===== config.mk =====
export PLATFORM = asap7
export DESIGN_NAME = warp_fetch_pc
export DESIGN_NICKNAME = d
export VERILOG_FILES = /design/src/rtl/warp_fetch_pc.sv
export SDC_FILE = /design/constraint.sdc
export NUM_CORES = 1
export LEC_CHECK = 0
export BUFFER_PORTS_ARGS = -buffer_cell BUFx4_ASAP7_75t_R
export CAP_MARGIN = 20
export CORE_ASPECT_RATIO = 0.9
export CORE_UTILIZATION = 45
export CORNER = TC
export CTS_CLUSTER_DIAMETER = 5
export DETAILED_ROUTE_END_ITERATION = 16
export PLACE_DENSITY = 0.68
export SETUP_SLACK_MARGIN = 30.0
export SLEW_MARGIN = 20
export SYNTH_ARGS = -nofsm -noshare
export SYNTH_HDL_FRONTEND = slang
export SYNTH_SLANG_ARGS = --single-unit

===== constraint.sdc =====
# times in ps, capacitances in fF
create_clock -name clk -period 550 [get_ports clk]
set_input_delay 27.5 -clock clk [delete_from_list [all_inputs] [get_ports clk]]
set_output_delay 27.5 -clock clk [all_outputs]
set_load 3 [all_outputs]

===== src/rtl/warp_fetch_pc.sv =====
// warp_fetch_pc: per-warp program counters plus a one-request-per-cycle
// fetch scheduler feeding the instruction cache.
// Each warp holds a PC and an active flag. Redirects come from the SIMT
// stack (Qual1 target, Qual2 refetch) and from the decoder (Qual3 jump).
// One eligible warp is picked per cycle, and its request is registered.
// Optional feature macro: IF_RR_SCHED_EN
//   defined   -> round-robin arbitration that starts after the last granted warp
//   undefined -> fixed priority where the lowest eligible warp ID wins (no RR register)
module warp_fetch_pc #(
  parameter int NUM_WARPS = 8,
  parameter int PC_W      = 10
) (
  input  logic                        clk,
  input  logic                        rst,
  input  logic                        Start_TM_IF,
  input  logic [$clog2(NUM_WARPS)-1:0] WarpID_TM_IF,
  input  logic [PC_W-1:0]             StartPC_TM_IF,
  input  logic [NUM_WARPS-1:0]        Exit_ID_IF,
  input  logic [NUM_WARPS-1:0]        UpdatePC_Qual1_SIMT_IF,
  input  logic [NUM_WARPS-1:0]        UpdatePC_Qual2_SIMT_IF,
  input  logic [NUM_WARPS-1:0]        UpdatePC_Qual3_ID_IF,
  input  logic [PC_W-1:0]             TA_ID_IF,
  input  logic [NUM_WARPS-1:0]        Stall_SIMT_IF,
  input  logic [NUM_WARPS*PC_W-1:0]   TA_SIMT_IF_Flattened,
  input  logic [NUM_WARPS-1:0]        IBFull_IB_IF,
  output logic                        FetchValid_IF_ICache,
  output logic [$clog2(NUM_WARPS)-1:0] WarpID_IF_ICache,
  output logic [PC_W-1:0]             PC_IF_ICache,
  output logic [PC_W-1:0]             PCplus4_IF_ID,
  output logic [NUM_WARPS-1:0]        ActiveWarps_IF
);

  localparam int WID_W = $clog2(NUM_WARPS);
  localparam logic [PC_W-1:0] PC_STEP = PC_W'(4);

  // Per-warp architectural state
  logic [PC_W-1:0]      pc_reg  [NUM_WARPS];
  logic [PC_W-1:0]      pc_next [NUM_WARPS];
  logic [NUM_WARPS-1:0] active_reg;
  logic [NUM_WARPS-1:0] active_next;

  // Scheduling signals
  logic [NUM_WARPS-1:0] start_onehot;
  logic [NUM_WARPS-1:0] redirect;
  logic [NUM_WARPS-1:0] eligible;
  logic [NUM_WARPS-1:0] grant_onehot;
  logic                 grant_valid;
  logic [WID_W-1:0]     grant_id;

  // Registered fetch request
  logic                 fetch_valid_reg;
  logic [WID_W-1:0]     fetch_wid_reg;
  logic [PC_W-1:0]      fetch_pc_reg;
  logic [PC_W-1:0]      fetch_pc4_reg;

  assign start_onehot = Start_TM_IF ? (NUM_WARPS'(1) << WarpID_TM_IF) : '0;
  assign redirect     = UpdatePC_Qual1_SIMT_IF | UpdatePC_Qual2_SIMT_IF | UpdatePC_Qual3_ID_IF;

  // A warp with a redirect this cycle is held back so its old PC is never issued.
  assign eligible = active_reg & ~Stall_SIMT_IF & ~IBFull_IB_IF & ~Exit_ID_IF & ~redirect;

  assign grant_onehot = grant_valid ? (NUM_WARPS'(1) << grant_id) : '0;

  // Per-warp next-state: Start beats every redirect, and redirects beat the fetch increment.
  // Exit only clears the active flag, and a Start in the same cycle overrides it.
  for (genvar gi = 0; gi < NUM_WARPS; gi++) begin : g_warp
    assign pc_next[gi] =
        start_onehot[gi]           ? StartPC_TM_IF :
        UpdatePC_Qual1_SIMT_IF[gi] ? TA_SIMT_IF_Flattened[gi*PC_W +: PC_W] :
        UpdatePC_Qual2_SIMT_IF[gi] ? pc_reg[gi] - PC_STEP :
        UpdatePC_Qual3_ID_IF[gi]   ? TA_ID_IF :
        grant_onehot[gi]           ? pc_reg[gi] + PC_STEP :
                                     pc_reg[gi];
    assign active_next[gi] = start_onehot[gi] | (active_reg[gi] & ~Exit_ID_IF[gi]);
  end

  // Per-warp PC and active flag registers
  always_ff @(posedge clk or posedge rst) begin
    if (rst) begin
      for (int w = 0; w < NUM_WARPS; w++) begin
        pc_reg[w] <= '0;
      end
      active_reg <= '0;
    end else begin
      for (int w = 0; w < NUM_WARPS; w++) begin
        pc_reg[w] <= pc_next[w];
      end
      active_reg <= active_next;
    end
  end

`ifdef IF_RR_SCHED_EN
  logic [WID_W-1:0] rr_reg;

  // Round-robin pick: scan from the warp after the last grant, wrapping around
  always_comb begin
    grant_valid = 1'b0;
    grant_id    = '0;
    for (int i = 1; i <= NUM_WARPS; i++) begin
      if (!grant_valid && eligible[rr_reg + WID_W'(i)]) begin
        grant_valid = 1'b1;
        grant_id    = rr_reg + WID_W'(i);
      end
    end
  end

  // Last-granted pointer; the reset value of all-ones makes warp 0 first in line
  always_ff @(posedge clk or posedge rst) begin
    if (rst) begin
      rr_reg <= '1;
    end else if (grant_valid) begin
      rr_reg <= grant_id;
    end
  end
`else
  // Fixed-priority pick: the lowest eligible warp ID wins (scan downward so lowest is last)
  always_comb begin
    grant_valid = 1'b0;
    grant_id    = '0;
    for (int i = NUM_WARPS - 1; i >= 0; i--) begin
      if (eligible[i]) begin
        grant_valid = 1'b1;
        grant_id    = WID_W'(i);
      end
    end
  end
`endif

  // Fetch request register; ID and PCs hold their values when nothing is granted
  always_ff @(posedge clk or posedge rst) begin
    if (rst) begin
      fetch_valid_reg <= 1'b0;
      fetch_wid_reg   <= '0;
      fetch_pc_reg    <= '0;
      fetch_pc4_reg   <= '0;
    end else begin
      fetch_valid_reg <= grant_valid;
      if (grant_valid) begin
        fetch_wid_reg <= grant_id;
        fetch_pc_reg  <= pc_reg[grant_id];
        fetch_pc4_reg <= pc_reg[grant_id] + PC_STEP;
      end
    end
  end

  assign FetchValid_IF_ICache = fetch_valid_reg;
  assign WarpID_IF_ICache     = fetch_wid_reg;
  assign PC_IF_ICache         = fetch_pc_reg;
  assign PCplus4_IF_ID        = fetch_pc4_reg;
  assign ActiveWarps_IF       = active_reg;

endmodule


===== asap7_excerpts/config.mk =====
# Excerpt of asap7/config.mk
# The design's config.mk overrides what is set with ?=.
export DONT_USE_CELLS          = *x1p*_ASAP7* *xp*_ASAP7*
export DONT_USE_CELLS          += SDF* ICG*
export IO_PLACER_H             ?= M4
export IO_PLACER_V             ?= M5
export PLACE_DENSITY ?= 0.60
export MIN_ROUTING_LAYER       ?= M2
export MIN_CLK_ROUTING_LAYER   ?= M4
export MAX_ROUTING_LAYER       ?= M7

===== asap7_excerpts/tech.lef =====
# Excerpt of asap7/lef/asap7_tech_1x_201209.lef
LAYER M1
  TYPE ROUTING ;
  DIRECTION VERTICAL ;
  PITCH 0.036 ;
  WIDTH 0.018 ;
END M1
LAYER M2
  TYPE ROUTING ;
  DIRECTION HORIZONTAL ;
  WIDTH 0.018 ;
  PITCH 0.045 0.036 ;
END M2
LAYER M3
  TYPE ROUTING ;
  DIRECTION VERTICAL ;
  PITCH 0.036 ;
  WIDTH 0.018 ;
END M3
LAYER M4
  TYPE ROUTING ;
  DIRECTION HORIZONTAL ;
  PITCH 0.048 ;
  WIDTH 0.024 ;
END M4
LAYER M5
  TYPE ROUTING ;
  DIRECTION VERTICAL ;
  PITCH 0.048 ;
  WIDTH 0.024 ;
END M5
LAYER M6
  TYPE ROUTING ;
  DIRECTION HORIZONTAL ;
  PITCH 0.064 ;
  WIDTH 0.032 ;
END M6
LAYER M7
  TYPE ROUTING ;
  DIRECTION VERTICAL ;
  PITCH 0.064 ;
  WIDTH 0.032 ;
  TYPE ROUTING ;
  DIRECTION VERTICAL ;
END M7
# Excerpt of asap7/lef/asap7sc7p5t_28_R_1x_220121a.lef
SITE asap7sc7p5t
  CLASS CORE ;
  SIZE 0.054 BY 0.270 ;
END asap7sc7p5t

===== asap7_excerpts/setRC.tcl =====
# Excerpt of asap7/setRC.tcl
# Resistance in kohm and capacitance in fF, per um of wire. Final timing uses extracted values instead.
set_layer_rc -layer M2 -resistance 4.62311E-02 -capacitance 1.84542E-01
set_layer_rc -layer M3 -resistance 3.63251E-02 -capacitance 1.53955E-01
set_layer_rc -layer M4 -resistance 2.03083E-02 -capacitance 1.89434E-01
set_layer_rc -layer M5 -resistance 1.93005E-02 -capacitance 1.71593E-01
set_layer_rc -layer M6 -resistance 1.18619E-02 -capacitance 1.76146E-01
set_layer_rc -layer M7 -resistance 1.25311E-02 -capacitance 1.47030E-01
set_wire_rc -signal -resistance 3.23151E-02 -capacitance 1.73323E-01
set_wire_rc -clock -resistance 5.13971E-02 -capacitance 1.44549E-01

===== asap7_excerpts/cells.lib =====
/* An excerpt, not the whole library; the values are those that the flow read. It holds, for a
   selection of cell families, the type with the most total area after synthesis of run 1. It also
   covers part of the worst setup path after layout of run 1. Some of that path's arcs have their
   delay table, in full. Where several tables fit an arc's edges, the slowest sets its delay; tables
   that set no delay on this path are left out. The other tables are samples, cut to their first
   index points. Units and nominal conditions, the same in each file, are given once. Everything
   else is left out. */
/* asap7/lib/NLDM/asap7sc7p5t_AO_RVT_TT_nldm_211120.lib.gz */
library (asap7sc7p5t_AO_RVT_TT_nldm_211120) {
  delay_model : table_lookup;
  capacitive_load_unit (1,ff);
  leakage_power_unit : "1pW";
  time_unit : "1ps";
  voltage_unit : "1V";
  nom_temperature : 25;
  nom_voltage : 0.7;
  operating_conditions (PVT_0P7V_25C) {
    process : 1;
    temperature : 25;
    voltage : 0.7;
  }
  power_lut_template (power_template_7x7_x1) {
    variable_1 : input_transition_time;
    variable_2 : total_output_net_capacitance;
  }
  cell (AO21x1_ASAP7_75t_R) {
    area : 0.08748;
    leakage_power () {
      value : 121.333;
    }
    pin (Y) {
      direction : output;
      function : "(A1 * A2) + (B)";
      max_capacitance : 46.08;
      internal_power () {
        related_pin : "B";
        when : "(!A1 * !A2)";
        rise_power (power_template_7x7_x1) {
          index_1 ("5, 10, 20");
          index_2 ("0.72, 1.44");
          values ( \
            "0.101072, 0.105126", \
            "0.096912, 0.100737", \
            "0.092836, 0.0960597" \
          );
        }
      }
    }
    pin (A1) {
      direction : input;
      capacitance : 0.556025;
    }
    pin (A2) {
      direction : input;
      capacitance : 0.57002;
    }
    pin (B) {
      direction : input;
      capacitance : 0.570737;
    }
  }
}
/* asap7/lib/NLDM/asap7sc7p5t_OA_RVT_TT_nldm_211120.lib.gz */
library (asap7sc7p5t_OA_RVT_TT_nldm_211120) {
  lu_table_template (delay_template_7x7_x1) {
    variable_1 : input_net_transition;
    variable_2 : total_output_net_capacitance;
  }
  cell (OA211x2_ASAP7_75t_R) {
    area : 0.11664;
    leakage_power () {
      value : 158.446;
    }
    pin (Y) {
      direction : output;
      function : "(A1 * B * C) + (A2 * B * C)";
      max_capacitance : 92.16;
      timing () {
        related_pin : "B";
        timing_sense : positive_unate;
        timing_type : combinational;
        when : "(A1 * A2 * C)";
        cell_fall (delay_template_7x7_x1) {
          index_1 ("5, 10, 20, 40, 80, 160, 320");
          index_2 ("1.44, 2.88, 5.76, 11.52, 23.04, 46.08, 92.16");
          values ( \
            "35.09, 39.0991, 45.5272, 56.2338, 75.6081, 113.393, 188.486", \
            "36.8354, 40.8781, 47.2683, 57.9714, 77.4708, 115.231, 190.341", \
            "40.1358, 44.159, 50.5925, 61.3056, 80.8182, 118.601, 193.693", \
            "47.7278, 51.6978, 58.1822, 68.9126, 88.4301, 126.244, 201.343", \
            "61.6576, 65.7377, 72.195, 82.9658, 102.491, 140.269, 215.308", \
            "82.877, 87.5061, 94.5731, 105.796, 125.486, 163.275, 238.28", \
            "113.474, 118.779, 126.622, 138.773, 158.961, 196.839, 271.905" \
          );
        }
      }
    }
    pin (A1) {
      direction : input;
      capacitance : 0.488092;
    }
    pin (A2) {
      direction : input;
      capacitance : 0.516908;
    }
    pin (B) {
      direction : input;
      capacitance : 0.393812;
    }
    pin (C) {
      direction : input;
      capacitance : 0.404454;
    }
  }
}
/* asap7/lib/NLDM/asap7sc7p5t_SEQ_RVT_TT_nldm_220123.lib */
library (asap7sc7p5t_SEQ_RVT_TT_nldm_220123) {
  power_lut_template (passive_power_template_7x1) {
    variable_1 : input_transition_time;
  }
  cell (DFFASRHQNx1_ASAP7_75t_R) {
    area : 0.37908;
    leakage_power () {
      value : 288.555;
    }
    pin (QN) {
      direction : output;
      function : "IQN";
      max_capacitance : 46.08;
    }
    pin (CLK) {
      direction : input;
      capacitance : 0.462899;
      internal_power () {
        when : "(!D * !RESETN * !SETN * !QN)";
        rise_power (passive_power_template_7x1) {
          index_1 ("5, 10");
          values ( \
            "0.267014, 0.264108" \
          );
        }
      }
    }
    pin (D) {
      direction : input;
      capacitance : 0.561679;
    }
    pin (RESETN) {
      direction : input;
      capacitance : 0.73979;
    }
    pin (SETN) {
      direction : input;
      capacitance : 1.07945;
    }
    ff (IQN,IQNN) {
      clear : "!SETN";
      clocked_on : "CLK";
      next_state : "!D";
      preset : "!RESETN";
    }
  }
}
/* asap7/lib/NLDM/asap7sc7p5t_SIMPLE_RVT_TT_nldm_211120.lib.gz */
library (asap7sc7p5t_SIMPLE_RVT_TT_nldm_211120) {
  lu_table_template (delay_template_7x7_x1) {
    variable_1 : input_net_transition;
    variable_2 : total_output_net_capacitance;
  }
  cell (AND3x1_ASAP7_75t_R) {
    area : 0.08748;
    leakage_power () {
      value : 100.76;
    }
    pin (Y) {
      direction : output;
      function : "(A * B * C)";
      max_capacitance : 46.08;
    }
    pin (A) {
      direction : input;
      capacitance : 0.589755;
    }
    pin (B) {
      direction : input;
      capacitance : 0.553015;
    }
    pin (C) {
      direction : input;
      capacitance : 0.55229;
    }
  }
  cell (OR3x1_ASAP7_75t_R) {
    area : 0.08748;
    leakage_power () {
      value : 98.7865;
    }
    pin (Y) {
      direction : output;
      function : "(A) + (B) + (C)";
      max_capacitance : 46.08;
    }
    pin (A) {
      direction : input;
      capacitance : 0.591509;
    }
    pin (B) {
      direction : input;
      capacitance : 0.553062;
    }
    pin (C) {
      direction : input;
      capacitance : 0.553348;
    }
  }
  cell (OR4x1_ASAP7_75t_R) {
    area : 0.10206;
    pin (Y) {
      direction : output;
      function : "(A) + (B) + (C) + (D)";
      max_capacitance : 46.08;
      timing () {
        related_pin : "C";
        timing_sense : positive_unate;
        timing_type : combinational;
        cell_fall (delay_template_7x7_x1) {
          index_1 ("5, 10, 20, 40, 80, 160, 320");
          index_2 ("0.72, 1.44, 2.88, 5.76, 11.52, 23.04, 46.08");
          values ( \
            "35.9731, 40.037, 46.6531, 57.6871, 77.3839, 115.103, 189.812", \
            "37.0221, 41.0928, 47.6996, 58.7343, 78.4318, 116.153, 190.878", \
            "39.0437, 43.1296, 49.7185, 60.7637, 80.4681, 118.192, 192.902", \
            "42.902, 46.9748, 53.553, 64.5761, 84.3151, 121.999, 196.723", \
            "48.9047, 53.1594, 59.9944, 71.2785, 91.1183, 128.847, 203.599", \
            "57.799, 62.252, 69.3914, 80.9664, 101.113, 139.253, 214.079", \
            "72.4638, 77.395, 85.0351, 97.0847, 117.632, 155.857, 231.049" \
          );
        }
      }
    }
    pin (A) {
      direction : input;
      capacitance : 0.596175;
    }
    pin (B) {
      direction : input;
      capacitance : 0.551855;
    }
    pin (C) {
      direction : input;
      capacitance : 0.547777;
    }
    pin (D) {
      direction : input;
      capacitance : 0.567232;
    }
  }
}

Use of the excerpt's cells after synthesis of run 1 --
Cells by type:
- DFFASRHQNx1 | count 110, area of all instances 41.699 um^2
- AO21x1 | count 172, area of all instances 15.047 um^2
- OA211x2 | count 88, area of all instances 10.264 um^2
- AND3x1 | count 107, area of all instances 9.360 um^2
- OR3x1 | count 91, area of all instances 7.961 um^2
- OR4x1 | count 17, area of all instances 1.735 um^2
- types not in the excerpt (33) | count 760, area of all instances 74.023 um^2
- all cells | count 1345, area of all instances 160.088 um^2

Worst setup path after layout of run 1, arc by arc --
With extracted wires. A load is pins plus wire; the timer also models wire resistance, so a delay can differ from the table's value at that load.
Launch: path type reg-to-reg, launch clock arrival 75.0 ps
Arc by arc:
- DFFASRHQNx1 | pins CLK to QN, edge in and out rise to fall, wire delay to the input 0.0 ps, slew at the input 35.4 ps, load capacitance 2.58 fF, cell delay 74.7 ps
- OR4x1 | pins A to Y, edge in and out fall to fall, wire delay to the input 0.1 ps, slew at the input 36.4 ps, load capacitance 3.17 fF, cell delay 51.0 ps
- OR2x2 | pins A to Y, edge in and out fall to fall, wire delay to the input 0.7 ps, slew at the input 31.9 ps, load capacitance 5.72 fF, cell delay 38.8 ps
- AND2x2 | pins A to Y, edge in and out fall to fall, wire delay to the input 0.7 ps, slew at the input 26.4 ps, load capacitance 12.47 fF, cell delay 44.7 ps
- AND2x4 | pins A to Y, edge in and out fall to fall, wire delay to the input 2.4 ps, slew at the input 52.0 ps, load capacitance 11.22 fF, cell delay 41.8 ps
- OR4x1 | pins A to Y, edge in and out fall to fall, wire delay to the input 0.8 ps, slew at the input 26.2 ps, load capacitance 0.56 fF, cell delay 35.7 ps
- OA211x2 | pins B to Y, edge in and out fall to fall, wire delay to the input 0.1 ps, slew at the input 12.7 ps, load capacitance 2.05 fF, cell delay 39.3 ps
- OR4x1 | pins C to Y, edge in and out fall to fall, wire delay to the input 0.2 ps, slew at the input 17.8 ps, load capacitance 3.85 fF, cell delay 52.6 ps
- OR4x2 | pins A to Y, edge in and out fall to fall, wire delay to the input 0.7 ps, slew at the input 36.9 ps, load capacitance 4.08 fF, cell delay 55.9 ps
- OA21x2 | pins A2 to Y, edge in and out fall to fall, wire delay to the input 0.6 ps, slew at the input 28.0 ps, load capacitance 0.56 fF, cell delay 28.5 ps
- AO221x1 | pins C to Y, edge in and out fall to fall, wire delay to the input 0.0 ps, slew at the input 8.6 ps, load capacitance 0.70 fF, cell delay 30.1 ps
At the end point: data arrival time 574.8 ps, data required time 620.8 ps, path slack 46.0 ps

==> summary.md, run 1 <==
| Metric | Value |
|---|---|
| Unrepaired setup endpoints after global routing | `no` |
| PD cells | `around 4800 mW/mm^2` |
| Count of pins over their slew limit | `0` |
| Fill cell count | `just under 2000` |
| CTS max path bufs | `2` |
| Delay-heaviest family, CP | `simple AND/OR/NAND/NOR gates` |
| Primary FF master, synth | `DFFASRHQNx1` |
| GRT overflow | `0` |
| Pwr Total | `~890 uW` |
| Max_cap viols | `0` |
| Async SR Flop Fraction | `1.00` |
| Post-DRT Antenna Nets | `0` |
| Vias in the first global route | `12700` |
| Kind of critical path | `flop to flop` |
| M2 WL | `approximately 1.8 mm` |
| Fin crit share | `0.916` |
| Tightest hold margin | `around 3.1 ps` |
| Register bit total from synthesis | `110` |
| Number of diodes | `0` |
| Post-Syn Instances | `about 1300` |
| Final Non-Filler Cells | `between 1500 and 2000` |
| Commonest cells after routing, fill and taps aside | `BUFx4 (194), AO21x1 (173), INVx1 (127)` |
| DR WL/cell | `between 2 and 3 um` |
| Crit-path max FO | `16` |
| M3 wire len | `2.39 mm` |
| Max Clk Rate | `between 1.5 and 2 GHz` |
| Cell leakage power | `between 100 and 150 nW` |
| Synth-to-Final Area Change | `16.1%` |
| Slowest-stage cell, CP | `DFFASRHQNx1` |
| Setup Skew | `between 7 and 8 ps` |
| IO Count | `between 150 and 200` |
| Final RePlAce weighted congestion | `0.649` |
| Worst reg2reg startpoint | `ActiveWarps_IF[0]` |
| Setup WS post-layout | `roughly 46 ps` |
| Reg clk slew, reported paths | `about 35 ps` |
| Commonest non-fill, non-tap cell in the layout | `BUFx4` |
| DRC | `0` |
| Die Wd | `21.9 um` |
| Register area share after synthesis | `0.260` |
| Number of port buffers | `185` |
| Die area | `~440 sq um` |
| Cell Area, Placed | `around 180 sq um` |
| Max reg flops | `80` |
| Count of final setup violators | `0` |
| Cell Chain, Critical Path | `OR4x1 > OR2x2 > AND2x2 > AND2x4 > OR4x1 > OA211x2 > OR4x1 > OR4x2 > OA21x2 > AO221x1` |
| Skew-Pair Late Insertion Delay | `approximately 75 ps` |
| Worst VDD drop | `2.08 mV` |
| Hold/Removal Path Class | `input pin to flop` |
| CTS Buf Count | `9` |
| Slew Limit Headroom | `0.347` |
| Worst Min Path Start | `TA_SIMT_IF_Flattened[9]` |
| Clock Tree Root | `BUFx4` |
| Post-detail-place hpwl | `approximately 3.8 mm` |
| Nets | `about 1800` |
| Worst slack, placed | `between 40 and 50 ps` |
| First-pass GRT wire length | `about 7.5 mm` |
| Die height | `between 15 and 20 um` |
| Outcome | `finished clean` |
| Htree depth | `3` |
| Largest net degree at the start of global routing | `60` |
| CP startpoint kind | `flop` |
| Num rows | `between 60 and 70` |
| Avg Inst Size Synth | `approximately 0.12 sq um` |
| Worst path required time | `roughly 620 ps` |
| Initial Utilization | `0.460` |
| Worst Setup SP | `ActiveWarps_IF[0]` |
| Routed vias | `15200` |
| Actual slew at the worst max-slew pin | `approximately 210 ps` |
| Initial DRC count | `549` |
| TritonCTS clock tree | `done` |
| Finished Cell Area | `between 150 and 200 sq um` |
| Worst Path Buf+Inv | `0` |
| Post-DR vias/cell | `8.73` |
| Placed cells | `around 1700` |
| Final Core Density | `0.534` |
| Final hold violations | `0` |
| Core area | `roughly 350 sq um` |
| Crit. End Element | `flop` |
| Post-Route WL | `around 5.2 mm` |
| Clk sinks | `between 100 and 150` |
| Layout cell share with drive strength beyond 1 | `0.349` |
| Post-Synthesis Cell Area | `between 150 and 200 sq um` |
| Final min period | `504 ps` |
| Library cells used by synthesis | `39` |
| Cell mode on critical path | `OR4x1` |
| Total negative setup slack | `0 ps` |
| Ys Warns | `1` |
| Worst Path Arrival | `about 570 ps` |
| M4 routed WL | `~910 um` |
| DR pass1 iterations | `6` |
| Slowest cell delay on critical path | `between 70 and 80 ps` |
| GRT Total Usage | `0.141` |
[worst paths after layout]
kind                               endpoint  slack, ps  cells past startpoint
setup reg to reg           PCplus4_IF_ID[9]         46                     10
setup / recovery           PCplus4_IF_ID[9]         46                     10
min in group asynchronous        pc_reg[18]         17                      4
hold / removal                   pc_reg[79]          3                      3
hold reg to reg             PC_IF_ICache[1]         55                      1
max in group asynchronous        pc_reg[50]        412                      5
[per-layer routing]
metal,track usage,share of wire,vias up
M7,0,0,-
M6,0,0,0
M5,0.0262,0.028,0
M4,0.0542,0.17,148
M3,0.268,0.46,1534
M2,0.339,0.34,8218
M1,-,-,5283
[worst min-delay path: stages]
cell,delay [ps]
BUFx4,21
OA211x2,30
AO21x1,20
[cells by family after synthesis]
group                     count (synthesis)  synth area share
AOI/OAI and AO/OA                       498             0.349
DFF                                     110             0.260
buffers and inverters                   240            0.0878
other                                     1          0.000273
xor gates and xnor gates                 60            0.0602
and+or+nand+nor                         436             0.242
[power breakdown]
group | internal, mW | switching (mW) | total, mW
registers | 0.256 | 0.0699 | 0.326
clock network | 0.0378 | 0.0896 | 0.127
logic | 0.244 | 0.188 | 0.432
total | 0.538 | 0.348 | 0.886
[cell usage after synthesis (all sizes together), types with 8 or more instances]
library cell,n,share of area
AO32,30,0.022
NAND2,66,0.036
AO21,173,0.095
OA21,50,0.032
OR4,18,0.012
INV,128,0.035
BUF,112,0.053
OR2,24,0.013
OR3,92,0.050
NOR2,61,0.033
AND3,107,0.058
OAI21,30,0.022
DFFASRHQN,110,0.26
XNOR2,42,0.042
AO22,8,0.0066
XOR2,18,0.018
AOI21,21,0.015
OA211,88,0.064
AO221,64,0.058
AND2,59,0.032
AOI22,14,0.013
[layout make-up]
class                   count  area (sq um)  share of cell area
flip-flops and latches    110          41.7               0.224
well taps                 130          3.79              0.0204
repair buffers            249          23.8               0.128
tie cells                 110          4.81              0.0259
multi-input cells         996           105               0.563
clock inverters             6         0.569             0.00306
clock buffers              10         0.991             0.00533
inverters                 128          5.63              0.0303
[what timing repair did]
item | CTS | global route
setup endpoints to repair | 0 | 3
resized for setup | 0 | 3
setup buffers | 0 | 1
hold endpoints to repair | 80 | 12
hold buffers | 42 | 12
(Power assumes the default switching activity.)
==> run 2, diff against run 1 <==
SETUP_SLACK_MARGIN = default   (was 30.0)
clock period = 483 ps   (was 550 ps; I/O delays follow)
==> run 2 against run 1 <==
Against the previous run:
- power up 16%
- worst setup slack worse by 44 ps
- first-iteration DRC count up 1.8%
- non-clock buffer count up 40
- critical endpoint unchanged
- largest power group unchanged
==> summary.md, run 2 (synthesis results as in run 1) <==
| Metric | Value |
|---|---|
| Outcome | `finished clean (unchanged)` |
| Final RePlAce weighted congestion | `0.659 (was 0.649)` |
| Crit-path max FO | `10 (was 16)` |
| Worst Path Arrival | `552 ps (was 575 ps)` |
| Final min period | `481 ps (was 504 ps)` |
| Htree depth | `3 (unchanged)` |
| GRT Total Usage | `0.142 (was 0.141)` |
| Switching part of the total | `0.392 (about the same)` |
| Final Core Density | `0.545 (was 0.534)` |
| Post-detail-place hpwl | `3.93 mm (was 3.84 mm)` |
| First-pass GRT wire length | `7.57 mm (was 7.51 mm)` |
| Post-Route WL | `5.24 mm (was 5.21 mm)` |
| Number of port buffers | `185 (unchanged)` |
| Fin crit share | `0.996 (was 0.916)` |
| CP startpoint kind | `flop (unchanged)` |
| Cell Int Power | `626 uW (was 538 uW)` |
| Clock Tree Root | `BUFx4 (unchanged)` |
| Die area | `435 sq um (unchanged)` |
| Count of pins over their slew limit | `0 (unchanged)` |
| DRC | `0 (unchanged)` |
| Pwr Total | `1.03 mW (was 886 uW)` |
| Max Clk Rate | `2.08 GHz (was 1.98 GHz)` |
| Worst path required time | `554 ps (was 621 ps)` |
| Fill cell count | `1961 (was 1977)` |
| Final Non-Filler Cells | `1777 (was 1739)` |
| Nets | `1796 (was 1758)` |
| Worst slack, placed | `8.62 ps (was 44.3 ps)` |
| Setup WS post-layout | `1.97 ps (was 46.0 ps)` |
| GRT overflow | `0 (unchanged)` |
| Core area | `348 sq um (unchanged)` |
| Max_cap viols | `0 (unchanged)` |
| Die height | `19.9 um (unchanged)` |
| R2r endpoint | `PCplus4_IF_ID[9] (unchanged)` |
| DR WL/cell | `2.95 um (was 3.00 um)` |
| IO Count | `186 (unchanged)` |
| CTS max path bufs | `2 (unchanged)` |
| Count of final setup violators | `0 (unchanged)` |
| Slew Limit Headroom | `0.284 (was 0.347)` |
| Routed vias | `15200 (unchanged)` |
| Commonest non-fill, non-tap cell in the layout | `BUFx4 (unchanged)` |
| Die Wd | `21.9 um (unchanged)` |
| Largest net degree at the start of global routing | `59 (was 60)` |
| Worst R2R Path Depth | `10 (unchanged)` |
| TritonCTS clock tree | `done (unchanged)` |
| Hold Path Depth | `3 (unchanged)` |
| Initial DRC count | `559 (was 549)` |
| Actual slew at the worst max-slew pin | `229 ps (was 209 ps)` |
| Tightest hold margin | `1.99 ps (was 3.14 ps)` |
| Number of diodes | `0 (unchanged)` |
| WHS Endpoint | `pc_reg[30] (was pc_reg[79])` |
| Final hold violations | `0 (unchanged)` |
| Finished Cell Area | `189 sq um (was 186 sq um)` |
| Hold/Removal Path Class | `input pin to flop (unchanged)` |
| Worst Min Path Start | `StartPC_TM_IF[0] (was TA_SIMT_IF_Flattened[9])` |
| Layout cell share with drive strength beyond 1 | `0.365 (was 0.349)` |
| Post-DRT Antenna Nets | `0 (unchanged)` |
| DR pass1 iterations | `4 (was 6)` |
| Initial Utilization | `0.460 (unchanged)` |
| Kind of critical path | `flop to flop (unchanged)` |
| Num rows | `65 (unchanged)` |
| Skew-Pair Late Insertion Delay | `76 ps (was 75 ps)` |
| Crit. End Element | `flop (unchanged)` |
| Combinational power share | `0.488 (about the same)` |
| Vias in the first global route | `13300 (was 12700)` |
| Flop2flop setup slack | `2 ps (was 46 ps)` |
| Reg clk slew, reported paths | `37 ps (was 35 ps)` |
| Max reg flops | `80 (unchanged)` |
| Synth-to-Final Area Change | `18.3% (was 16.1%)` |
| Unrepaired setup endpoints after global routing | `no (unchanged)` |
| Setup Skew | `6.91 ps (was 7.52 ps)` |
| Cell leakage power | `143 nW (was 137 nW)` |
| Total negative setup slack | `0 ps (unchanged)` |
| Clock network power share | `0.153 (was 0.144)` |
| Cell Area, Placed | `183 sq um (was 180 sq um)` |
| Worst reg2reg startpoint | `ActiveWarps_IF[1] (was ActiveWarps_IF[0])` |
| Psw | `403 uW (was 348 uW)` |
| Post-DR vias/cell | `8.54 (was 8.73)` |
| PD cells | `5430 mW/mm^2 (was 4760 mW/mm^2)` |
| Commonest cells after routing, fill and taps aside | `BUFx4 (194), AO21x1 (172), INVx1 (127) (was BUFx4 (194), AO21x1 (173), INVx1 (127))` |
| Worst VDD drop | `2.39 mV (was 2.08 mV)` |
| Sequential power share | `0.359 (was 0.368)` |
| Placed cells | `1696 (was 1666)` |
| CTS Buf Count | `9 (unchanged)` |
| Clk sinks | `110 (unchanged)` |
run 2: layer usage:
| metal | up-vias | share of wire | routed length (um) | global-route usage |
|---|---|---|---|---|
| M1 | 5355 | - | - | - |
| M2 | 8144 | 0.34 | 1780 | 0.342 |
| M3 | 1497 | 0.45 | 2360 | 0.269 |
| M4 | 183 | 0.17 | 884 | 0.0477 |
| M5 | 4 | 0.040 | 212 | 0.0396 |
| M6 | 0 | 0.00095 | 5 | 0 |
| M7 | - | 0 | 0 | 0 |
run 2: timing repair:
action                                  in CTS  in global routing
hold buffers                                58                  4
setup buffers                                0                  3
hold endpoints to repair                    86                  4
endpoints found under the setup margin       0                  3
resized for setup                            0                  1
run 2: area by class of cell:
class,instances,area [sq um],area share
clock inverter,6,0.846,0.00446
sequential,110,41.7,0.220
multi-input combinational,994,104,0.551
tap,130,3.79,0.0200
inverter,128,5.63,0.0297
clock buffer,10,1.12,0.00593
tie,110,4.81,0.0254
timing repair buffer,289,27.3,0.144
run 2: worst max-delay path by stage:
stage | startpoint | to | depth (start not counted)
after global placement | ActiveWarps_IF[3] | PCplus4_IF_ID[9] | 11
after detailed placement | ActiveWarps_IF[3] | PCplus4_IF_ID[9] | 11
after global routing | ActiveWarps_IF[1] | PCplus4_IF_ID[9] | 10
after floorplan | ActiveWarps_IF[3] | PCplus4_IF_ID[9] | 11
final | ActiveWarps_IF[1] | PCplus4_IF_ID[9] | 10
after CTS | ActiveWarps_IF[3] | PCplus4_IF_ID[9] | 11
run 2: power by group through the flow:
stage	sequential, mW	clock, mW	combinational, mW
CTS	0.367	0.159	0.499
floorplan	0.334	0	0.408
global route	0.372	0.165	0.521
finish	0.369	0.158	0.502
global placement	0.374	0	0.485
detailed placement	0.374	0	0.489
run 2: critical path, cell delays in order, from the launching register on:
cell,delay [ps]
DFFASRHQNx1,74
OR4x1,52
OR3x1,41
BUFx3,28
OA211x2,40
OR4x1,38
OA211x2,38
OR4x1,48
OR4x2,56
OA21x2,29
AO221x1,30
==> run 3, diff against run 2 <==
PLACE_DENSITY = default   (was 0.68)
PLACE_DENSITY_LB_ADDON = 0.25   (was default)
==> run 3 against run 2 <==
Against the previous run:
- critical endpoint unchanged
- sequential share of layout area about the same
- power decreased by 1.1%
- clock power down 6%
- first-iteration DRC count decreased by 0.72%
- clock-buffer cell count unchanged
- wire length down 1.0%
- register-to-register slack improved by 5 ps
- combinational power about the same
- critical path depth is 1 higher
- cell count is 0.34% lower
==> summary.md, run 3 (synthesis results as in run 1) <==
| Metric | Value |
|---|---|
| Largest net degree at the start of global routing | `69 (was 59)` |
| CTS max path bufs | `2 (unchanged)` |
| Tightest hold margin | `1.86 ps (was 1.99 ps)` |
| Worst Min Path Start | `TA_SIMT_IF_Flattened[50] (was StartPC_TM_IF[0])` |
| Worst path required time | `550 ps (was 554 ps)` |
| Die area | `435 sq um (unchanged)` |
| Slowest-stage cell, CP | `DFFASRHQNx1 (unchanged)` |
| Worst R2R Path Depth | `11 (was 10)` |
| Commonest cells after routing, fill and taps aside | `BUFx4 (194), AO21x1 (172), INVx1 (127) (unchanged)` |
| Final Core Density | `0.544 (was 0.545)` |
| Hold/Removal Path Class | `input pin to flop (unchanged)` |
| GRT Total Usage | `0.141 (was 0.142)` |
| Max reg flops | `80 (unchanged)` |
| Setup Skew | `7.34 ps (was 6.91 ps)` |
| Worst Path Arrival | `543 ps (was 552 ps)` |
| Unrepaired setup endpoints after global routing | `no (unchanged)` |
| Hold Path Depth | `3 (unchanged)` |
| Nets | `1791 (was 1796)` |
| Count of final setup violators | `0 (unchanged)` |
| Finished Cell Area | `189 sq um (about the same)` |
| PD cells | `5370 mW/mm^2 (was 5430 mW/mm^2)` |
| Outcome | `finished clean (unchanged)` |
| Htree depth | `3 (unchanged)` |
| TritonCTS clock tree | `done (unchanged)` |
| Die height | `19.9 um (unchanged)` |
| Commonest non-fill, non-tap cell in the layout | `BUFx4 (unchanged)` |
| Post-DR vias/cell | `8.57 (was 8.54)` |
| Fin crit share | `0.986 (was 0.996)` |
| Cell mode on critical path | `OR4x2 (was OR4x1)` |
| Worst reg2reg startpoint | `ActiveWarps_IF[3] (was ActiveWarps_IF[1])` |
| Max_cap viols | `0 (unchanged)` |
| Flop2flop setup slack | `7 ps (was 2 ps)` |
| Post-Route WL | `5.18 mm (was 5.24 mm)` |
| GRT overflow | `0 (unchanged)` |
| Max Clk Rate | `2.10 GHz (was 2.08 GHz)` |
| Layout cell share with drive strength beyond 1 | `0.363 (was 0.365)` |
| Clock Tree Root | `BUFx4 (unchanged)` |
| DRC | `0 (unchanged)` |
| DR WL/cell | `2.93 um (was 2.95 um)` |
| Cell Chain, Critical Path | `OR4x2 > OR2x2 > AO21x2 > BUFx6f > OR3x1 > AO21x1 > OA211x2 > OR4x1 > OR4x2 > OA21x2 > AO221x1 (was OR4x1 > OR3x1 > BUFx3 > OA211x2 > OR4x1 > OA211x2 > OR4x1 > OR4x2 > OA21x2 > AO221x1)` |
| R2r endpoint | `PCplus4_IF_ID[9] (unchanged)` |
| Crit. End Element | `flop (unchanged)` |
| Slowest cell delay on critical path | `66 ps (was 74 ps)` |
| Reg clk slew, reported paths | `36 ps (was 37 ps)` |
| First-pass GRT wire length | `7.52 mm (was 7.57 mm)` |
| DR pass1 iterations | `4 (unchanged)` |
| Kind of critical path | `flop to flop (unchanged)` |
| Pwr Total | `1.02 mW (was 1.03 mW)` |
| Number of port buffers | `185 (unchanged)` |
| Count of pins over their slew limit | `0 (unchanged)` |
| Clk sinks | `110 (unchanged)` |
| Worst VDD drop | `2.27 mV (was 2.39 mV)` |
| Final hold violations | `0 (unchanged)` |
| IO Count | `186 (unchanged)` |
| Number of diodes | `0 (unchanged)` |
| Post-DRT Antenna Nets | `0 (unchanged)` |
| Core area | `348 sq um (unchanged)` |
| Initial DRC count | `555 (was 559)` |
| Post-detail-place hpwl | `3.86 mm (was 3.93 mm)` |
| Synth-to-Final Area Change | `18.3% (about the same)` |
| Final min period | `476 ps (was 481 ps)` |
| Skew-Pair Late Insertion Delay | `74 ps (was 76 ps)` |
| Cell leakage power | `143 nW (about the same)` |
| Routed vias | `15200 (about the same)` |
| Fill cell count | `1901 (was 1961)` |
| Initial Utilization | `0.460 (unchanged)` |
| WHS Endpoint | `pc_reg[20] (was pc_reg[30])` |
| Die Wd | `21.9 um (unchanged)` |
| Crit-path max FO | `7 (was 10)` |
| CTS Buf Count | `9 (unchanged)` |
| Slew Limit Headroom | `0.447 (was 0.284)` |
| Total negative setup slack | `0 ps (unchanged)` |
| Actual slew at the worst max-slew pin | `177 ps (was 229 ps)` |
| Final RePlAce weighted congestion | `0.649 (was 0.659)` |
| Vias in the first global route | `13100 (was 13300)` |
| Num rows | `65 (unchanged)` |
| Cell Area, Placed | `183 sq um (about the same)` |
| CP startpoint kind | `flop (unchanged)` |
run 3: layout make-up:
cell class	instances	area (sq um)	share of cell area
multi-input combinational	995	105	0.552
clock buffer	10	1.12	0.00593
clock inverter	5	0.904	0.00477
timing repair buffer	283	26.8	0.142
sequential	110	41.7	0.220
tie	110	4.81	0.0254
tap	130	3.79	0.0200
inverter	128	5.63	0.0297
run 3: worst max-delay path: cells and delay by family (launching register included):
kind | cells | cell delay (ps)
DFF | 1 | 66
AOI/OAI and AO/OA | 5 | 153
buffers and inverters | 1 | 23
and+or+nand+nor | 5 | 224
run 3: worst max-delay path by stage:
stage / start / endpoint / slack, ps / depth (start not counted)
floorplan: ActiveWarps_IF[3] / PCplus4_IF_ID[9] / 22 / 11
global placement: ActiveWarps_IF[3] / PCplus4_IF_ID[9] / 6 / 11
detailed placement: ActiveWarps_IF[3] / PCplus4_IF_ID[9] / 2 / 11
CTS: ActiveWarps_IF[3] / PCplus4_IF_ID[9] / 1 / 11
global route: ActiveWarps_IF[3] / PCplus4_IF_ID[9] / 0.3 / 11
finish: ActiveWarps_IF[3] / PCplus4_IF_ID[9] / 7 / 11
run 3: metal layers:
metal | global-route usage | vias up | wire length (um)
M5 | 0.0288 | 0 | 167
M4 | 0.0445 | 184 | 872
M3 | 0.272 | 1461 | 2370
M1 | - | 5346 | -
M6 | 0 | 0 | 0
M7 | 0 | - | 0
M2 | 0.343 | 8190 | 1770
run 3: where the power goes:
group | internal (mW) | leakage, nW | total [mW] | switching, mW
clock network | 0.0490 | 1.97 | 0.148 | 0.0994
logic | 0.283 | 122 | 0.499 | 0.216
registers | 0.291 | 19.2 | 0.370 | 0.0784
run 3: timing repair:
item                                    in CTS  in global routing
hold buffers                                47                  7
gates resized for setup                      1                  6
pin swaps                                    0                  7
cloned                                       0                  1
endpoints found under the setup margin       1                 12
setup buffers                                0                  6
endpoints found under the hold margin      102                  7
run 3: per-stage QoR:
stage	worst slack [ps]	instances
2_1_floorplan	21.5	1454
3_3_place_gp	6.16	1695
3_5_place_dp	2.25	1695
4_1_cts	1.15	1757
5_1_grt	0.297	1771
6_report	6.53	1771
